[src/rtl/mips_isa_pkg.sv]
`default_nettype none
// ============================================================================
// mips_isa_pkg : instruction classes, opcodes and funct codes shared by the
//                encoder and the main control decoder.  Rev 1.0
// ============================================================================
package mips_isa_pkg;

    typedef enum logic [3:0] {
        CLS_ADD  = 4'd0,
        CLS_SUB  = 4'd1,
        CLS_AND  = 4'd2,
        CLS_OR   = 4'd3,
        CLS_SLT  = 4'd4,
        CLS_LW   = 4'd5,
        CLS_SW   = 4'd6,
        CLS_BEQ  = 4'd7,
        CLS_ADDI = 4'd8,
        CLS_J    = 4'd9
    } instr_class_e;

    localparam logic [5:0] OP_RTYPE = 6'b000000;
    localparam logic [5:0] OP_LW    = 6'b100011;
    localparam logic [5:0] OP_SW    = 6'b101011;
    localparam logic [5:0] OP_BEQ   = 6'b000100;
    localparam logic [5:0] OP_ADDI  = 6'b001000;
    localparam logic [5:0] OP_J     = 6'b000010;

    localparam logic [5:0] FUNCT_ADD = 6'b100000;
    localparam logic [5:0] FUNCT_SUB = 6'b100010;
    localparam logic [5:0] FUNCT_AND = 6'b100100;
    localparam logic [5:0] FUNCT_OR  = 6'b100101;
    localparam logic [5:0] FUNCT_SLT = 6'b101010;

    localparam logic [4:0] SHAMT_ZERO = 5'd0;

endpackage : mips_isa_pkg
`default_nettype wire

[src/rtl/mips_word_pack.sv]
`default_nettype none
// ============================================================================
// mips_word_pack : combinational class/fields to 32-bit MIPS word, with an
//                  illegal-class flag.  Rev 1.0
// ============================================================================
module mips_word_pack
    import mips_isa_pkg::*;
(
    input  logic [3:0]  cls_i,
    input  logic [4:0]  rs_i,
    input  logic [4:0]  rt_i,
    input  logic [4:0]  rd_i,
    input  logic [15:0] imm_i,
    input  logic [25:0] target_i,
    output logic [31:0] instr_o,
    output logic        illegal_o
);

    function automatic logic [31:0] rtype(input logic [4:0] rs, input logic [4:0] rt,
                                          input logic [4:0] rd, input logic [5:0] funct);
        return {OP_RTYPE, rs, rt, rd, SHAMT_ZERO, funct};
    endfunction

    function automatic logic [31:0] itype(input logic [5:0] op, input logic [4:0] rs,
                                          input logic [4:0] rt, input logic [15:0] imm);
        return {op, rs, rt, imm};
    endfunction

    always_comb begin
        instr_o   = 32'd0;
        illegal_o = 1'b0;
        case (cls_i)
            CLS_ADD:  instr_o = rtype(rs_i, rt_i, rd_i, FUNCT_ADD);
            CLS_SUB:  instr_o = rtype(rs_i, rt_i, rd_i, FUNCT_SUB);
            CLS_AND:  instr_o = rtype(rs_i, rt_i, rd_i, FUNCT_AND);
            CLS_OR:   instr_o = rtype(rs_i, rt_i, rd_i, FUNCT_OR);
            CLS_SLT:  instr_o = rtype(rs_i, rt_i, rd_i, FUNCT_SLT);
            CLS_LW:   instr_o = itype(OP_LW,   rs_i, rt_i, imm_i);
            CLS_SW:   instr_o = itype(OP_SW,   rs_i, rt_i, imm_i);
            CLS_BEQ:  instr_o = itype(OP_BEQ,  rs_i, rt_i, imm_i);
            CLS_ADDI: instr_o = itype(OP_ADDI, rs_i, rt_i, imm_i);
            CLS_J:    instr_o = {OP_J, target_i};
            default:  illegal_o = 1'b1;
        endcase
    end

endmodule : mips_word_pack
`default_nettype wire

[src/rtl/mips_instr_encoder.sv]
`default_nettype none
// ============================================================================
// mips_instr_encoder : valid/ready instruction encoder with a 2-entry output
//                      FIFO of {word, byte address}.  Rev 1.0
// ============================================================================
module mips_instr_encoder
    import mips_isa_pkg::*;
#(
    parameter int AW        = 8,
    parameter int BASE_ADDR = 0
) (
    input  logic          clk,
    input  logic          reset,
    input  logic          in_valid,
    output logic          in_ready,
    input  logic [3:0]    in_class,
    input  logic [4:0]    in_rs,
    input  logic [4:0]    in_rt,
    input  logic [4:0]    in_rd,
    input  logic [15:0]   in_imm,
    input  logic [25:0]   in_target,
    output logic          out_valid,
    input  logic          out_ready,
    output logic [31:0]   out_instr,
    output logic [AW-1:0] out_addr,
    output logic          err_illegal,
    output logic [15:0]   n_emitted
);

    localparam logic [AW-1:0] C_BASE = AW'(BASE_ADDR);
    localparam logic [AW-1:0] C_STEP = AW'(4);

    logic [31:0]   w_word;
    logic          w_illegal;
    logic          w_accept, w_push, w_pop;

    logic [1:0]    count_q, count_d;
    logic [31:0]   head_instr_q, head_instr_d;
    logic [AW-1:0] head_addr_q, head_addr_d;
    logic [31:0]   tail_instr_q, tail_instr_d;
    logic [AW-1:0] tail_addr_q, tail_addr_d;
    logic [AW-1:0] next_addr_q, next_addr_d;
    logic          err_q, err_d;
    logic [15:0]   emitted_q, emitted_d;

    mips_word_pack u_pack (
        .cls_i     (in_class),
        .rs_i      (in_rs),
        .rt_i      (in_rt),
        .rd_i      (in_rd),
        .imm_i     (in_imm),
        .target_i  (in_target),
        .instr_o   (w_word),
        .illegal_o (w_illegal)
    );

    // in_ready depends only on registered occupancy, never on out_ready.
    assign in_ready    = (count_q != 2'd2);
    assign out_valid   = (count_q != 2'd0);
    assign out_instr   = head_instr_q;
    assign out_addr    = head_addr_q;
    assign err_illegal = err_q;
    assign n_emitted   = emitted_q;

    assign w_accept = in_valid & in_ready;
    assign w_push   = w_accept & ~w_illegal;
    assign w_pop    = out_valid & out_ready;

    always_comb begin
        count_d      = count_q;
        head_instr_d = head_instr_q;
        head_addr_d  = head_addr_q;
        tail_instr_d = tail_instr_q;
        tail_addr_d  = tail_addr_q;
        next_addr_d  = next_addr_q;
        err_d        = err_q | (w_accept & w_illegal);
        emitted_d    = w_pop ? emitted_q + 16'd1 : emitted_q;

        if (w_push) begin
            next_addr_d = next_addr_q + C_STEP;
        end

        case ({w_push, w_pop})
            2'b10: begin
                if (count_q == 2'd0) begin
                    head_instr_d = w_word;
                    head_addr_d  = next_addr_q;
                end else begin
                    tail_instr_d = w_word;
                    tail_addr_d  = next_addr_q;
                end
                count_d = count_q + 2'd1;
            end
            2'b01: begin
                // Head keeps its last value when draining to empty.
                if (count_q == 2'd2) begin
                    head_instr_d = tail_instr_q;
                    head_addr_d  = tail_addr_q;
                end
                count_d = count_q - 2'd1;
            end
            2'b11: begin
                // Push with pop only happens at occupancy 1.
                head_instr_d = w_word;
                head_addr_d  = next_addr_q;
            end
            default: begin
                count_d = count_q;
            end
        endcase
    end

    always_ff @(posedge clk) begin
        if (reset) begin
            count_q      <= 2'd0;
            head_instr_q <= 32'd0;
            head_addr_q  <= C_BASE;
            tail_instr_q <= 32'd0;
            tail_addr_q  <= C_BASE;
            next_addr_q  <= C_BASE;
            err_q        <= 1'b0;
            emitted_q    <= 16'd0;
        end else begin
            count_q      <= count_d;
            head_instr_q <= head_instr_d;
            head_addr_q  <= head_addr_d;
            tail_instr_q <= tail_instr_d;
            tail_addr_q  <= tail_addr_d;
            next_addr_q  <= next_addr_d;
            err_q        <= err_d;
            emitted_q    <= emitted_d;
        end
    end

endmodule : mips_instr_encoder
`default_nettype wire

[config.mk]
export PLATFORM = ihp-sg13g2
export DESIGN_NAME = mips_instr_encoder
export DESIGN_NICKNAME = d
export VERILOG_FILES = /design/src/rtl/mips_isa_pkg.sv /design/src/rtl/mips_word_pack.sv /design/src/rtl/mips_instr_encoder.sv
export SDC_FILE = /design/constraint.sdc
export NUM_CORES = 1
export LEC_CHECK = 0
export BUFFER_PORTS_ARGS = -buffer_cell sg13g2_buf_1
export CORE_MARGIN = 35
export CORE_UTILIZATION = 45
export CTS_BUF_LIST = sg13g2_buf_8
export DETAILED_ROUTE_END_ITERATION = 8
export PLACE_DENSITY_LB_ADDON = 0.1
export RECOVER_POWER = 100
export SLEW_MARGIN = 20
export SYNTH_ARGS = -nofsm -noshare
export SYNTH_HDL_FRONTEND = slang
export SYNTH_SLANG_ARGS = --single-unit
[constraint.sdc]
create_clock -name clk -period 1.1 [get_ports clk]
set_input_delay 0.165 -clock clk [delete_from_list [all_inputs] [get_ports clk]]
set_output_delay 0.165 -clock clk [all_outputs]
set_load 0.02 [all_outputs]
[ihp-sg13g2_excerpts/config.mk]
# Excerpt of ihp-sg13g2/config.mk
# A value set with ?= is a default, which the design's own settings replace.
export DONT_USE_CELLS += \
sg13g2_lgcp_1 \
sg13g2_sighold \
sg13g2_slgcp_1 \
sg13g2_dfrbp_2
export CORE_MARGIN ?= 17.5
export PLACE_DENSITY ?= 0.65
export MIN_ROUTING_LAYER    ?= Metal2
export MAX_ROUTING_LAYER    ?= Metal5
[ihp-sg13g2_excerpts/tech.lef]
# Excerpt of ihp-sg13g2/lef/sg13g2_tech.lef
LAYER Metal2
  TYPE ROUTING ;
  DIRECTION VERTICAL ;
  PITCH 0.48 ;
  WIDTH 0.20 ;
END Metal2
LAYER Metal3
  TYPE ROUTING ;
  DIRECTION HORIZONTAL ;
  PITCH 0.42 ;
  WIDTH 0.20 ;
END Metal3
LAYER Metal4
  TYPE ROUTING ;
  DIRECTION VERTICAL ;
  PITCH 0.48 ;
  WIDTH 0.20 ;
END Metal4
LAYER Metal5
  TYPE ROUTING ;
  DIRECTION HORIZONTAL ;
  PITCH 0.42 ;
  WIDTH 0.20 ;
END Metal5
# Excerpt of ihp-sg13g2/lef/sg13g2_stdcell.lef
SITE CoreSite
  CLASS CORE ;
  SIZE 0.48 BY 3.78 ;
END CoreSite
[ihp-sg13g2_excerpts/setRC.tcl]
# Excerpt of ihp-sg13g2/setRC.tcl
# Resistance in kohm and capacitance in pF, per um of wire. Final timing uses extracted values instead.
set_layer_rc -layer Metal2 -resistance 2.53519E-03 -capacitance 1.69121E-04
set_layer_rc -layer Metal3 -resistance 1.54329E-03 -capacitance 1.82832E-04
set_layer_rc -layer Metal4 -resistance 6.31424E-04 -capacitance 1.66454E-04
set_layer_rc -layer Metal5 -resistance 6.84051E-04 -capacitance 8.57431E-05
set_wire_rc -signal -resistance 2.07259E-03 -capacitance 1.73072E-04
set_wire_rc -clock -resistance 2.48603E-03 -capacitance 1.44812E-04
[ihp-sg13g2_excerpts/cells.lib]
/* Excerpt of the cell library that the flow read, with its values unchanged. Cells: for some kinds
   of gate, the type with the most total area after synthesis of the first run. Some cells of the
   worst setup path after synthesis of the first run are included. Some of that path's arcs have
   their delay table, with only the index points near the path's slews and loads. Other cells,
   attributes and tables are omitted. */
/* ihp-sg13g2/lib/sg13g2_stdcell_typ_1p20V_25C.lib */
library (sg13g2_stdcell_typ_1p20V_25C) {
  delay_model : table_lookup;
  capacitive_load_unit (1,pf);
  leakage_power_unit : "1pW";
  time_unit : "1ns";
  voltage_unit : "1V";
  input_threshold_pct_fall : 50;
  input_threshold_pct_rise : 50;
  nom_temperature : 25;
  nom_voltage : 1.2;
  output_threshold_pct_fall : 50;
  output_threshold_pct_rise : 50;
  slew_lower_threshold_pct_fall : 20;
  slew_lower_threshold_pct_rise : 20;
  slew_upper_threshold_pct_fall : 80;
  slew_upper_threshold_pct_rise : 80;
  operating_conditions (sg13g2_stdcell_typ_1p20V_25C) {
    process : 1;
    temperature : 25;
    voltage : 1.2;
  }
  lu_table_template (TIMING_DELAY_7x7ds1) {
    variable_1 : input_net_transition;
    variable_2 : total_output_net_capacitance;
  }
  cell (sg13g2_a21oi_1) {
    area : 9.072;
    pin (Y) {
      direction : "output";
      function : "!((A1*A2)+B1)";
      timing () {
        related_pin : "A2";
        timing_sense : negative_unate;
        timing_type : combinational;
        cell_fall (TIMING_DELAY_7x7ds1) {
          index_1 ("0.0186, 0.0966");
          index_2 ("0.001, 0.0234");
          values ( \
            "0.0437264, 0.138243", \
            "0.0725252, 0.175583" \
          );
        }
      }
    }
    pin (A1) {
      direction : "input";
      capacitance : 0.00301392;
    }
    pin (A2) {
      direction : "input";
      capacitance : 0.00304949;
    }
    pin (B1) {
      direction : "input";
      capacitance : 0.00287829;
    }
  }
  cell (sg13g2_a221oi_1) {
    area : 14.5152;
    cell_leakage_power : 157.856;
    pin (Y) {
      direction : "output";
      function : "!((A1*A2)+(B1*B2)+C1)";
    }
    pin (A1) {
      direction : "input";
      capacitance : 0.00296655;
    }
    pin (A2) {
      direction : "input";
      capacitance : 0.00300247;
    }
    pin (B1) {
      direction : "input";
      capacitance : 0.00292453;
    }
    pin (B2) {
      direction : "input";
      capacitance : 0.00302059;
    }
    pin (C1) {
      direction : "input";
      capacitance : 0.0028559;
    }
  }
  cell (sg13g2_buf_8) {
    area : 23.5872;
    pin (X) {
      direction : "output";
      function : "A";
      timing () {
        related_pin : "A";
        timing_sense : positive_unate;
        timing_type : combinational;
        cell_rise (TIMING_DELAY_7x7ds1) {
          index_1 ("0.0186, 0.0966");
          index_2 ("0.001, 0.1872");
          values ( \
            "0.0558704, 0.128711", \
            "0.0936785, 0.167695" \
          );
        }
      }
    }
    pin (A) {
      direction : "input";
      capacitance : 0.00856578;
    }
  }
  cell (sg13g2_dfrbpq_1) {
    area : 48.9888;
    cell_leakage_power : 510.516;
    pin (Q) {
      direction : "output";
      function : "IQ";
      timing () {
        related_pin : "CLK";
        timing_sense : non_unate;
        timing_type : rising_edge;
        cell_rise (TIMING_DELAY_7x7ds1) {
          index_1 ("0.0186, 0.0966");
          index_2 ("0.001, 0.0234");
          values ( \
            "0.156312, 0.221556", \
            "0.193883, 0.259702" \
          );
        }
      }
    }
    pin (CLK) {
      direction : "input";
      capacitance : 0.00276968;
    }
    pin (D) {
      direction : "input";
      capacitance : 0.00141962;
    }
    pin (RESET_B) {
      direction : "input";
      capacitance : 0.00508666;
    }
    ff (IQ,IQN) {
      clear : "RESET_B'";
      clocked_on : "CLK";
      next_state : "D";
    }
  }
  cell (sg13g2_inv_2) {
    area : 7.2576;
    pin (Y) {
      direction : "output";
      function : "!(A)";
      timing () {
        related_pin : "A";
        timing_sense : negative_unate;
        timing_type : combinational;
        cell_fall (TIMING_DELAY_7x7ds1) {
          index_1 ("0.0186, 0.0966");
          index_2 ("0.001, 0.0468");
          values ( \
            "0.0173028, 0.0716669", \
            "0.0342181, 0.117249" \
          );
        }
      }
    }
    pin (A) {
      direction : "input";
      capacitance : 0.00567488;
    }
  }
  cell (sg13g2_nand2_1) {
    area : 7.2576;
    cell_leakage_power : 81.2456;
    pin (Y) {
      direction : "output";
      function : "!(A*B)";
    }
    pin (A) {
      direction : "input";
      capacitance : 0.00288593;
    }
    pin (B) {
      direction : "input";
      capacitance : 0.00297812;
    }
  }
  cell (sg13g2_nor2_1) {
    area : 7.2576;
    pin (Y) {
      direction : "output";
      function : "!(A+B)";
      timing () {
        related_pin : "B";
        timing_sense : negative_unate;
        timing_type : combinational;
        cell_rise (TIMING_DELAY_7x7ds1) {
          index_1 ("0.0186, 0.0966");
          index_2 ("0.001, 0.0234, 0.039");
          values ( \
            "0.0354437, 0.167884, 0.257977", \
            "0.0583183, 0.203188, 0.293381" \
          );
        }
      }
    }
    pin (A) {
      direction : "input";
      capacitance : 0.00304068;
    }
    pin (B) {
      direction : "input";
      capacitance : 0.00291906;
    }
  }
  cell (sg13g2_o21ai_1) {
    area : 9.072;
    cell_leakage_power : 126.64;
    pin (Y) {
      direction : "output";
      function : "!((A1+A2)*B1)";
    }
    pin (A1) {
      direction : "input";
      capacitance : 0.00337155;
    }
    pin (A2) {
      direction : "input";
      capacitance : 0.0033406;
    }
    pin (B1) {
      direction : "input";
      capacitance : 0.00320963;
    }
  }
}
Cells and area after synthesis of the first run, for the excerpt's cell types
Instances and area: dfrbpq_1 (number 97, area of all instances 4751.9 µm²); o21ai_1 (number 67, area of all instances 607.8 µm²); nand2_1 (number 65, area of all instances 471.7 µm²); a221oi_1 (number 30, area of all instances 435.5 µm²); a21oi_1 (number 47, area of all instances 426.4 µm²); nor2_1 (number 56, area of all instances 406.4 µm²); buf_8 (number 13, area of all instances 306.6 µm²); inv_2 (number 1, area of all instances 7.3 µm²); types not in the excerpt (25) (number 257, area of all instances 2632.6 µm²); all cells (number 633, area of all instances 10046.2 µm²).

Worst setup path after synthesis of the first run, arc by arc
OpenSTA, ideal clock, no wires.

Path kind: reg-to-reg. Launch clock arrival: 0.0000 ns.

Arc by arc: dfrbpq_1 (timing arc CLK to Q, transitions rise to rise, input transition 0.0000 ns, fanout 6, output load 0.0172 pF, cell delay 0.1945 ns, output arrival 0.1945 ns); nor2b_1 (timing arc B_N to Y, transitions rise to rise, input transition 0.0794 ns, fanout 2, output load 0.0089 pF, cell delay 0.1446 ns, output arrival 0.3391 ns); inv_2 (timing arc A to Y, transitions rise to fall, input transition 0.0929 ns, fanout 5, output load 0.0314 pF, cell delay 0.0876 ns, output arrival 0.4267 ns); and3_1 (timing arc B to X, transitions fall to fall, input transition 0.0653 ns, fanout 1, output load 0.0084 pF, cell delay 0.1070 ns, output arrival 0.5337 ns); buf_8 (timing arc A to X, transitions fall to fall, input transition 0.0386 ns, fanout 8, output load 0.0283 pF, cell delay 0.0822 ns, output arrival 0.6159 ns); nor2_1 (timing arc B to Y, transitions fall to rise, input transition 0.0268 ns, fanout 1, output load 0.0039 pF, cell delay 0.0549 ns, output arrival 0.6708 ns); buf_4 (timing arc A to X, transitions rise to rise, input transition 0.0521 ns, fanout 9, output load 0.0320 pF, cell delay 0.1142 ns, output arrival 0.7851 ns); buf_8 (timing arc A to X, transitions rise to rise, input transition 0.0496 ns, fanout 10, output load 0.0312 pF, cell delay 0.0828 ns, output arrival 0.8679 ns); a21oi_1 (timing arc A2 to Y, transitions rise to fall, input transition 0.0303 ns, fanout 1, output load 0.0030 pF, cell delay 0.0566 ns, output arrival 0.9245 ns); a21oi_1 (timing arc A2 to Y, transitions fall to rise, input transition 0.0414 ns, fanout 1, output load 0.0014 pF, cell delay 0.0656 ns, output arrival 0.9901 ns).

Arrival: 0.9901 ns. Data required time: 0.9763 ns. Path slack: -0.0138 ns.

==> metrics.md, run 1 <==
| Metric | Value |
|---|---|
| Status | `finished with violations` |
| Failing checks | `max-fanout violations, negative setup slack` |
| Post-synth top area share | `47.3%` |
| R2R cell count | `8` |
| DR vias/cell | `about 5.5` |
| TritonCTS clock tree | `built` |
| CP endpoint kind | `flop` |
| Synth area leader | `dfrbpq_1` |
| Bufs and invs on worst path | `4` |
| Clock Skews | `around 0.0043 ns` |
| Hpwl dp | `20.6 mm` |
| # diodes | `0` |
| Leak | `572 nW` |
| Int Pwr | `~6.6 mW` |
| H-tree depth | `4` |
| Area grow syn2layout | `33.2%` |
| Placed cell count | `919` |
| First-pass GRT wire length | `approximately 37 mm` |
| Worst skew pair latency | `approximately 0.24 ns` |
| Mapped Area | `between 0.01 and 0.015 mm2` |
| Cells after synthesis | `633` |
| Clock buffer depth | `2` |
| Post-synthesis cell type count | `33` |
| Num rows | `38` |
| Final worst slack | `-0.0783 ns` |
| Final nets | `1023` |
| Metal4 Routed Length | `~1.1 mm` |
| Slowest-stage cell, CP | `dfrbpq_2` |
| Crit path kind | `reg2reg` |
| Worst hold path type | `in2reg` |
| Crit path DAT | `1.30 ns` |
| CTS buffer count | `17` |
| DP Area | `approximately 0.012 mm2` |
| Antenna violations before repair | `0` |
| Fin area | `0.0134 mm2` |
| Power Density | `~610 mW/mm2` |
| Delay-heaviest family, CP | `simple AND/OR/NAND/NOR gates` |
| Reg-to-reg critical path endpoint | `tail_instr_q[15]$_SDFFE_PP0P_` |
| Port Buffers | `120` |
| Initial core utilization | `a little under half` |
| Drt initial violations | `about 350` |
| Highest fanout seen on the critical path | `8` |
| Most frequent cells in the layout | `207 x buf_1, 97 x tiehi, 94 x dfrbpq_1, 67 x o21ai_1, 51 x nor2_1` |
| Wirelength per Cell | `26.0 um` |
| Commonest non-fill, non-tap cell in the layout | `buf_1` |
| Reg2Reg Setup Slack | `-0.08 ns` |
| Die width | `approximately 220 um` |
| # IOs | `approximately 120` |
| Metal2 Wirelength | `about 13 mm` |
| Largest net degree at the start of global routing | `17` |
| Seq pwr share | `approximately 61%` |
| Non-Filler Instances | `~970` |
| Fin. max-slew vios | `0` |
| Hold Path End | `tail_instr_q[9]$_SDFFE_PP0P_` |
| Worst R2R Start | `count_q[0]$_SDFFE_PP0P_` |
| Main area contributors after synthesis | `dfrbpq_1 47%, o21ai_1 6.1%, nand2_1 4.7%` |
| Routability cong. | `roughly 0.56` |
| Clock-pin slew on the worst setup and hold paths | `approximately 0.030 ns` |
| Core ar. | `0.0214 mm2` |
| Tapcells | `0` |
| Die area | `between 0.04 and 0.05 mm2` |
| Slew headroom | `89.8%` |
| # hold bufs at CTS | `0` |
| Share of layout cells above drive strength 1 | `15.6%` |
| Worst hold start | `in_imm[9]` |
| Place WS | `-0.206 ns` |
| Sw Share | `about a fifth` |
| Clk pwr share | `approximately a quarter` |
| Vias in the first global route | `between 5k and 6k` |
| Startpoint types | `flop` |
| Worst Path Required | `between 1 and 1.5 ns` |
| Peak supply drop | `12.4 mV` |
| DRC Markers | `0` |
| Max-Cap Viols | `0` |
| Die Height | `about 220 um` |
| DRT Pass-1 Iters | `4` |
| # setup viols final | `between 60 and 70` |
| Mean post-synth cell area | `15.9 um2` |
| Top cell by count, worst path | `buf_8` |
| Part of the power in combinational logic | `13.1%` |
| Crit path cell chain | `buf_8, buf_1, nor2b_2, nand3_1, buf_8, buf_16, o21ai_1, and2_1` |
| All-Layer GR Usage | `6.88%` |
| Root Buffer | `buf_8` |
| Antenna Nets Post-Route | `0` |
| Clk sinks | `97` |
| Hold path depth | `3` |
| Slowest stage delay, CP | `about 0.20 ns` |
| NetSw | `1.58 mW` |
| Overall routed net length | `25.3 mm` |
| Grt ovf | `0` |
| Fmax | `between 800 and 900 MHz` |
| Setup_tns | `-3.01 ns` |
| Overall Power | `between 8 and 9 mW` |
| Seq/Total Area, Yosys | `a little under half` |
| Final Hold Fails | `0` |
| RSZ-0062 raised after global routing | `yes` |
| Crit share post-route | `107%` |
| Worst slew pin tran | `0.257 ns` |
| DR vias | `about 5.3k` |
| Flops & latches, synth | `a little under 100` |
| Max-fanout violation count | `1` |
| Ys Warns | `1` |
| Routed wl Metal3 | `roughly 11 mm` |
| Min Tclk post-route | `1.18 ns` |
## worst reg2reg max path: stages, from the launching register on
cell and delay, ns:
dfrbpq_2 0.20, buf_8 0.08, buf_1 0.06, nor2b_2 0.11
nand3_1 0.17, buf_8 0.15, buf_16 0.09, o21ai_1 0.09
and2_1 0.11
## cells in the mapped netlist, drive strengths merged
master and instances:
nor2 58, mux2 4, nor2b 26, buf 66, a21oi 47, inv 6, xor2 18, and3 9
xnor2 4, nand2 67, dfrbpq 97, or3 2, o21ai 67, or2 2, and2 34, nand3 42
a22oi 3, a221oi 30, nor3 22, nand2b 4, and4 1, nor4 1, nand4 7, nand3b 2
tielo 1, tiehi 1, a21o 12
## per-stage QoR
stage	utilization [%]	hold slack (ns)
after detailed placement	56.8	0.281
after global routing	62.4	0.169
after CTS	60.1	0.165
after floorplan	-	0.269
final	62.4	0.182
after global placement	56.8	0.276
## area by class of cell
type                    instances  area [um2]
inverters                       6        34.5
multi-input cells             462        4680
repair buffers                274        2710
tie cells                     100         726
fillers                      1169        8060
flip-flops and latches         97        4760
clock buffers                  17         401
clock inverters                15        81.6
## kinds of logic after synthesis
kind of cell | Yosys count | share of synthesized area [%]
simple gates | 277 | 23.7
flops | 97 | 47.3
compound gates | 159 | 16.5
buf+inv | 72 | 8.51
other cells | 2 | 0.144
mux | 4 | 0.722
xor+xnor | 22 | 3.18
## per-layer routing
| metal | global-route usage [%] | share of wire [%] |
|---|---|---|
| Metal2 | 16.7 | 51 |
| Metal3 | 11.2 | 45 |
| Metal4 | 0.205 | 4.3 |
| Metal5 | 0 | 0.25 |
## state kept, by name (all words and copies together), names as in the netlist
| signal | cells |
|---|---|
| count_q | 2 |
| err_illegal | 1 |
| n_emitted | 16 |
| next_addr_q | 6 |
| out_addr | 6 |
| out_instr | 30 |
| tail_addr_q | 6 |
| tail_instr_q | 30 |
## what timing repair did
action,in CTS,in global routing
resized for setup,28,71
setup buffers,11,11
endpoints found under the setup margin,61,79
pin swaps,22,39
## how the worst max path moves through the flow
stage	start	end	slack (ns)	depth (start not counted)
finish	count_q[0]$_SDFFE_PP0P_	tail_instr_q[15]$_SDFFE_PP0P_	-0.08	8
global route	count_q[0]$_SDFFE_PP0P_	tail_instr_q[15]$_SDFFE_PP0P_	-0.18	8
CTS	count_q[0]$_SDFFE_PP0P_	out_instr[3]$_SDFFE_PP0P_	-0.04	9
detailed placement	in_class[1]	tail_instr_q[4]$_SDFFE_PP0P_	-0.21	8
global placement	in_class[1]	out_instr[11]$_SDFFE_PP0P_	-0.17	9
floorplan	in_class[0]	out_instr[20]$_SDFFE_PP0P_	-0.00004	9
## power groups by stage
stage | sequential [mW] | clock, mW | combinational [mW]
2_1_floorplan | 5.09 | 0 | 0.550
3_3_place_gp | 5.05 | 0 | 0.953
3_5_place_dp | 5.05 | 0 | 0.969
4_1_cts | 5.00 | 2.14 | 1.01
5_1_grt | 5.00 | 2.25 | 1.17
6_report | 5.00 | 2.09 | 1.07
Note: power is estimated with default switching activity, not from simulation.
==> run 2, diff against run 1 <==
==> constraint.sdc (replaced) <==
create_clock -name clk -period 1.3 [get_ports clk]
set_input_delay 0.195 -clock clk [delete_from_list [all_inputs] [get_ports clk]]
set_output_delay 0.195 -clock clk [all_outputs]
set_load 0.02 [all_outputs]
==> metrics.md, run 2 (synthesis gave the netlist of run 1 again) <==
| Metric | Value |
|---|---|
| Die width | `219 um (unchanged)` |
| DR vias | `5101 (was 5316)` |
| Peak supply drop | `12.5 mV (was 12.4 mV)` |
| Num rows | `38 (unchanged)` |
| Clk pwr share | `26.2% (was 25.6%)` |
| Seq pwr share | `62.0% (was 61.3%)` |
| Port Buffers | `120 (unchanged)` |
| Clock Skews | `0.00230 ns (was 0.00430 ns)` |
| Final Hold Slack | `0.214 ns (was 0.182 ns)` |
| Antenna Nets Post-Route | `0 (unchanged)` |
| NetSw | `1.31 mW (was 1.58 mW)` |
| Clk sinks | `97 (unchanged)` |
| Metal2 Wirelength | `13.2 mm (was 12.8 mm)` |
| Worst skew pair latency | `0.24 ns (about the same)` |
| Largest net degree at the start of global routing | `17 (unchanged)` |
| Max-Cap Viols | `0 (unchanged)` |
| Vias in the first global route | `5269 (was 5447)` |
| Most frequent cells in the layout | `183 x buf_1, 97 x tiehi, 96 x dfrbpq_1, 67 x o21ai_1, 65 x nand2_1 (was 207 x buf_1, 97 x tiehi, 94 x dfrbpq_1, 67 x o21ai_1, 51 x nor2_1)` |
| All-Layer GR Usage | `6.72% (was 6.88%)` |
| Crit path kind | `in2reg (was reg2reg)` |
| Hpwl dp | `20.4 mm (was 20.6 mm)` |
| Startpoint types | `input port (was flop)` |
| Final nets | `980 (was 1023)` |
| Clock-pin slew on the worst setup and hold paths | `0.03 ns (about the same)` |
| Antenna violations before repair | `0 (unchanged)` |
| # IOs | `124 (unchanged)` |
| Clock buffer depth | `2 (unchanged)` |
| Metal4 global-route usage | `0.0447% (was 0.205%)` |
| Overall Power | `6.82 mW (was 8.15 mW)` |
| Grt ovf | `0 (unchanged)` |
| Initial core utilization | `46.9% (unchanged)` |
| # setup viols final | `0 (was 69)` |
| Crit path DAT | `1.31 ns (was 1.30 ns)` |
| Part of the power in combinational logic | `11.9% (was 13.1%)` |
| Metal3 usage | `10.8% (was 11.2%)` |
| Crit share post-route | `between 90% and 100%` |
| Final worst slack | `0.0954 ns (was -0.0783 ns)` |
| Max-fanout violation count | `1 (unchanged)` |
| Placed cell count | `893 (was 919)` |
| Root Buffer | `buf_8 (unchanged)` |
| Die area | `0.0481 mm2 (unchanged)` |
| TritonCTS clock tree | `built (unchanged)` |
| Area grow syn2layout | `24.4% (was 33.2%)` |
| Routed wl Metal3 | `10.9 mm (was 11.3 mm)` |
| Min Tclk post-route | `1.20 ns` |
| Share of layout cells above drive strength 1 | `7.87% (was 15.6%)` |
| Metal4 Routed Length | `328 um (was 1.08 mm)` |
| Die Height | `219 um (unchanged)` |
| DRC Markers | `0 (unchanged)` |
| Final Hold Fails | `0 (unchanged)` |
| DP Area | `0.0120 mm2 (was 0.0122 mm2)` |
| Hold path depth | `3 (unchanged)` |
| Drt initial violations | `236 (was 352)` |
| Tapcells | `0 (unchanged)` |
| Core ar. | `0.0214 mm2 (unchanged)` |
| First-pass GRT wire length | `36.8 mm (was 37.5 mm)` |
| Worst hold path type | `in2reg (unchanged)` |
| Fin. max-slew vios | `0 (unchanged)` |
| Final Util | `58.3% (was 62.4%)` |
| Routability cong. | `0.560 (was 0.557)` |
| H-tree depth | `4 (unchanged)` |
| Failing checks | `max-fanout violations (was max-fanout violations, negative setup slack)` |
| Commonest non-fill, non-tap cell in the layout | `buf_1 (unchanged)` |
| Setup_tns | `0 ns (was -3.01 ns)` |
| Global routing usage on Metal2 | `16.6% (was 16.7%)` |
| Leak | `613 nW (was 572 nW)` |
| R2R cell count | `7 (was 8)` |
| DRT Pass-1 Iters | `4 (unchanged)` |
| Fillers | `1203 (was 1169)` |
| CTS buffer count | `17 (unchanged)` |
| Int Pwr | `5.50 mW (was 6.58 mW)` |
| Top Usage Layer GRT | `Metal2 (unchanged)` |
| Fmax | `830 MHz` |
| Place WS | `-0.0692 ns (was -0.206 ns)` |
| Non-Filler Instances | `928 (was 971)` |
| Worst Path Required | `1.41 ns (was 1.22 ns)` |
| Power Density | `545 mW/mm2 (was 609 mW/mm2)` |
| Worst slew pin tran | `0.267 ns (was 0.257 ns)` |
| Sw Share | `19.3% (about the same)` |
| Status | `finished with violations (unchanged)` |
| Wirelength per Cell | `26.3 um (was 26.0 um)` |
| DR vias/cell | `5.50 (was 5.47)` |
| Highest fanout seen on the critical path | `8 (unchanged)` |
| Fin area | `0.0125 mm2 (was 0.0134 mm2)` |
| Slew headroom | `89.3% (was 89.8%)` |
| # diodes | `0 (unchanged)` |
| CP endpoint kind | `flop (unchanged)` |
| Overall routed net length | `24.4 mm (was 25.3 mm)` |
==> run 2: changes by cell type in the layout (fill, tap and decap cells not counted), sizes merged <==
cell,change
buf,-43
==> run 2: final timing paths <==
| check | start | endpoint | slack (ns) |
|---|---|---|---|
| hold / removal | in_imm[6] | tail_instr_q[6]$_SDFFE_PP0P_ | 0.21 |
| setup / recovery | in_class[3] | out_instr[24]$_SDFFE_PP0P_ | 0.1 |
| setup reg to reg | count_q[1]$_SDFFE_PP0P_ | out_instr[24]$_SDFFE_PP0P_ | 0.1 |
| hold reg to reg | out_instr[19]$_SDFFE_PP0P_ | out_instr[19]$_SDFFE_PP0P_ | 0.29 |
==> run 2: worst max-delay path, cell delays in order <==
cell     delay [ns]
buf_1          0.12
o21ai_1        0.17
a22oi_1        0.17
and2_1         0.16
buf_1          0.21
buf_8          0.13
nand3_1        0.08
o21ai_1        0.05
==> run 2: final cells by class <==
class	instances	area [um2]	share of cell area [%]
clock inverters	15	81.6	0.653
repair buffers	231	2080	16.6
inverters	6	34.5	0.276
flip-flops and latches	97	4750	38.0
multi-input cells	462	4430	35.4
tie cells	100	726	5.81
clock buffers	17	401	3.21
==> run 2: power by group through the flow <==
stage / Sequential [mW] / Combinational [mW] / Clock [mW]
finish: 4.22 / 0.809 / 1.78
global route: 4.23 / 0.897 / 1.94
CTS: 4.23 / 0.818 / 1.82
detailed placement: 4.27 / 0.814 / 0
global placement: 4.27 / 0.801 / 0
floorplan: 4.31 / 0.465 / 0
==> run 2: per-layer routing <==
metal | share of wire [%] | vias up
Metal1 | - | 2740
Metal2 | 54 | 2293
Metal3 | 45 | 68
Metal4 | 1.3 | 0
Metal5 | 0 | -
==> run 2: repair_timing <==
item / 4_1_cts / 5_1_grt
setup buffers: 0 / 3
gates resized for setup: 0 / 6
setup endpoints to repair: 0 / 23
hold buffers: 0 / 0
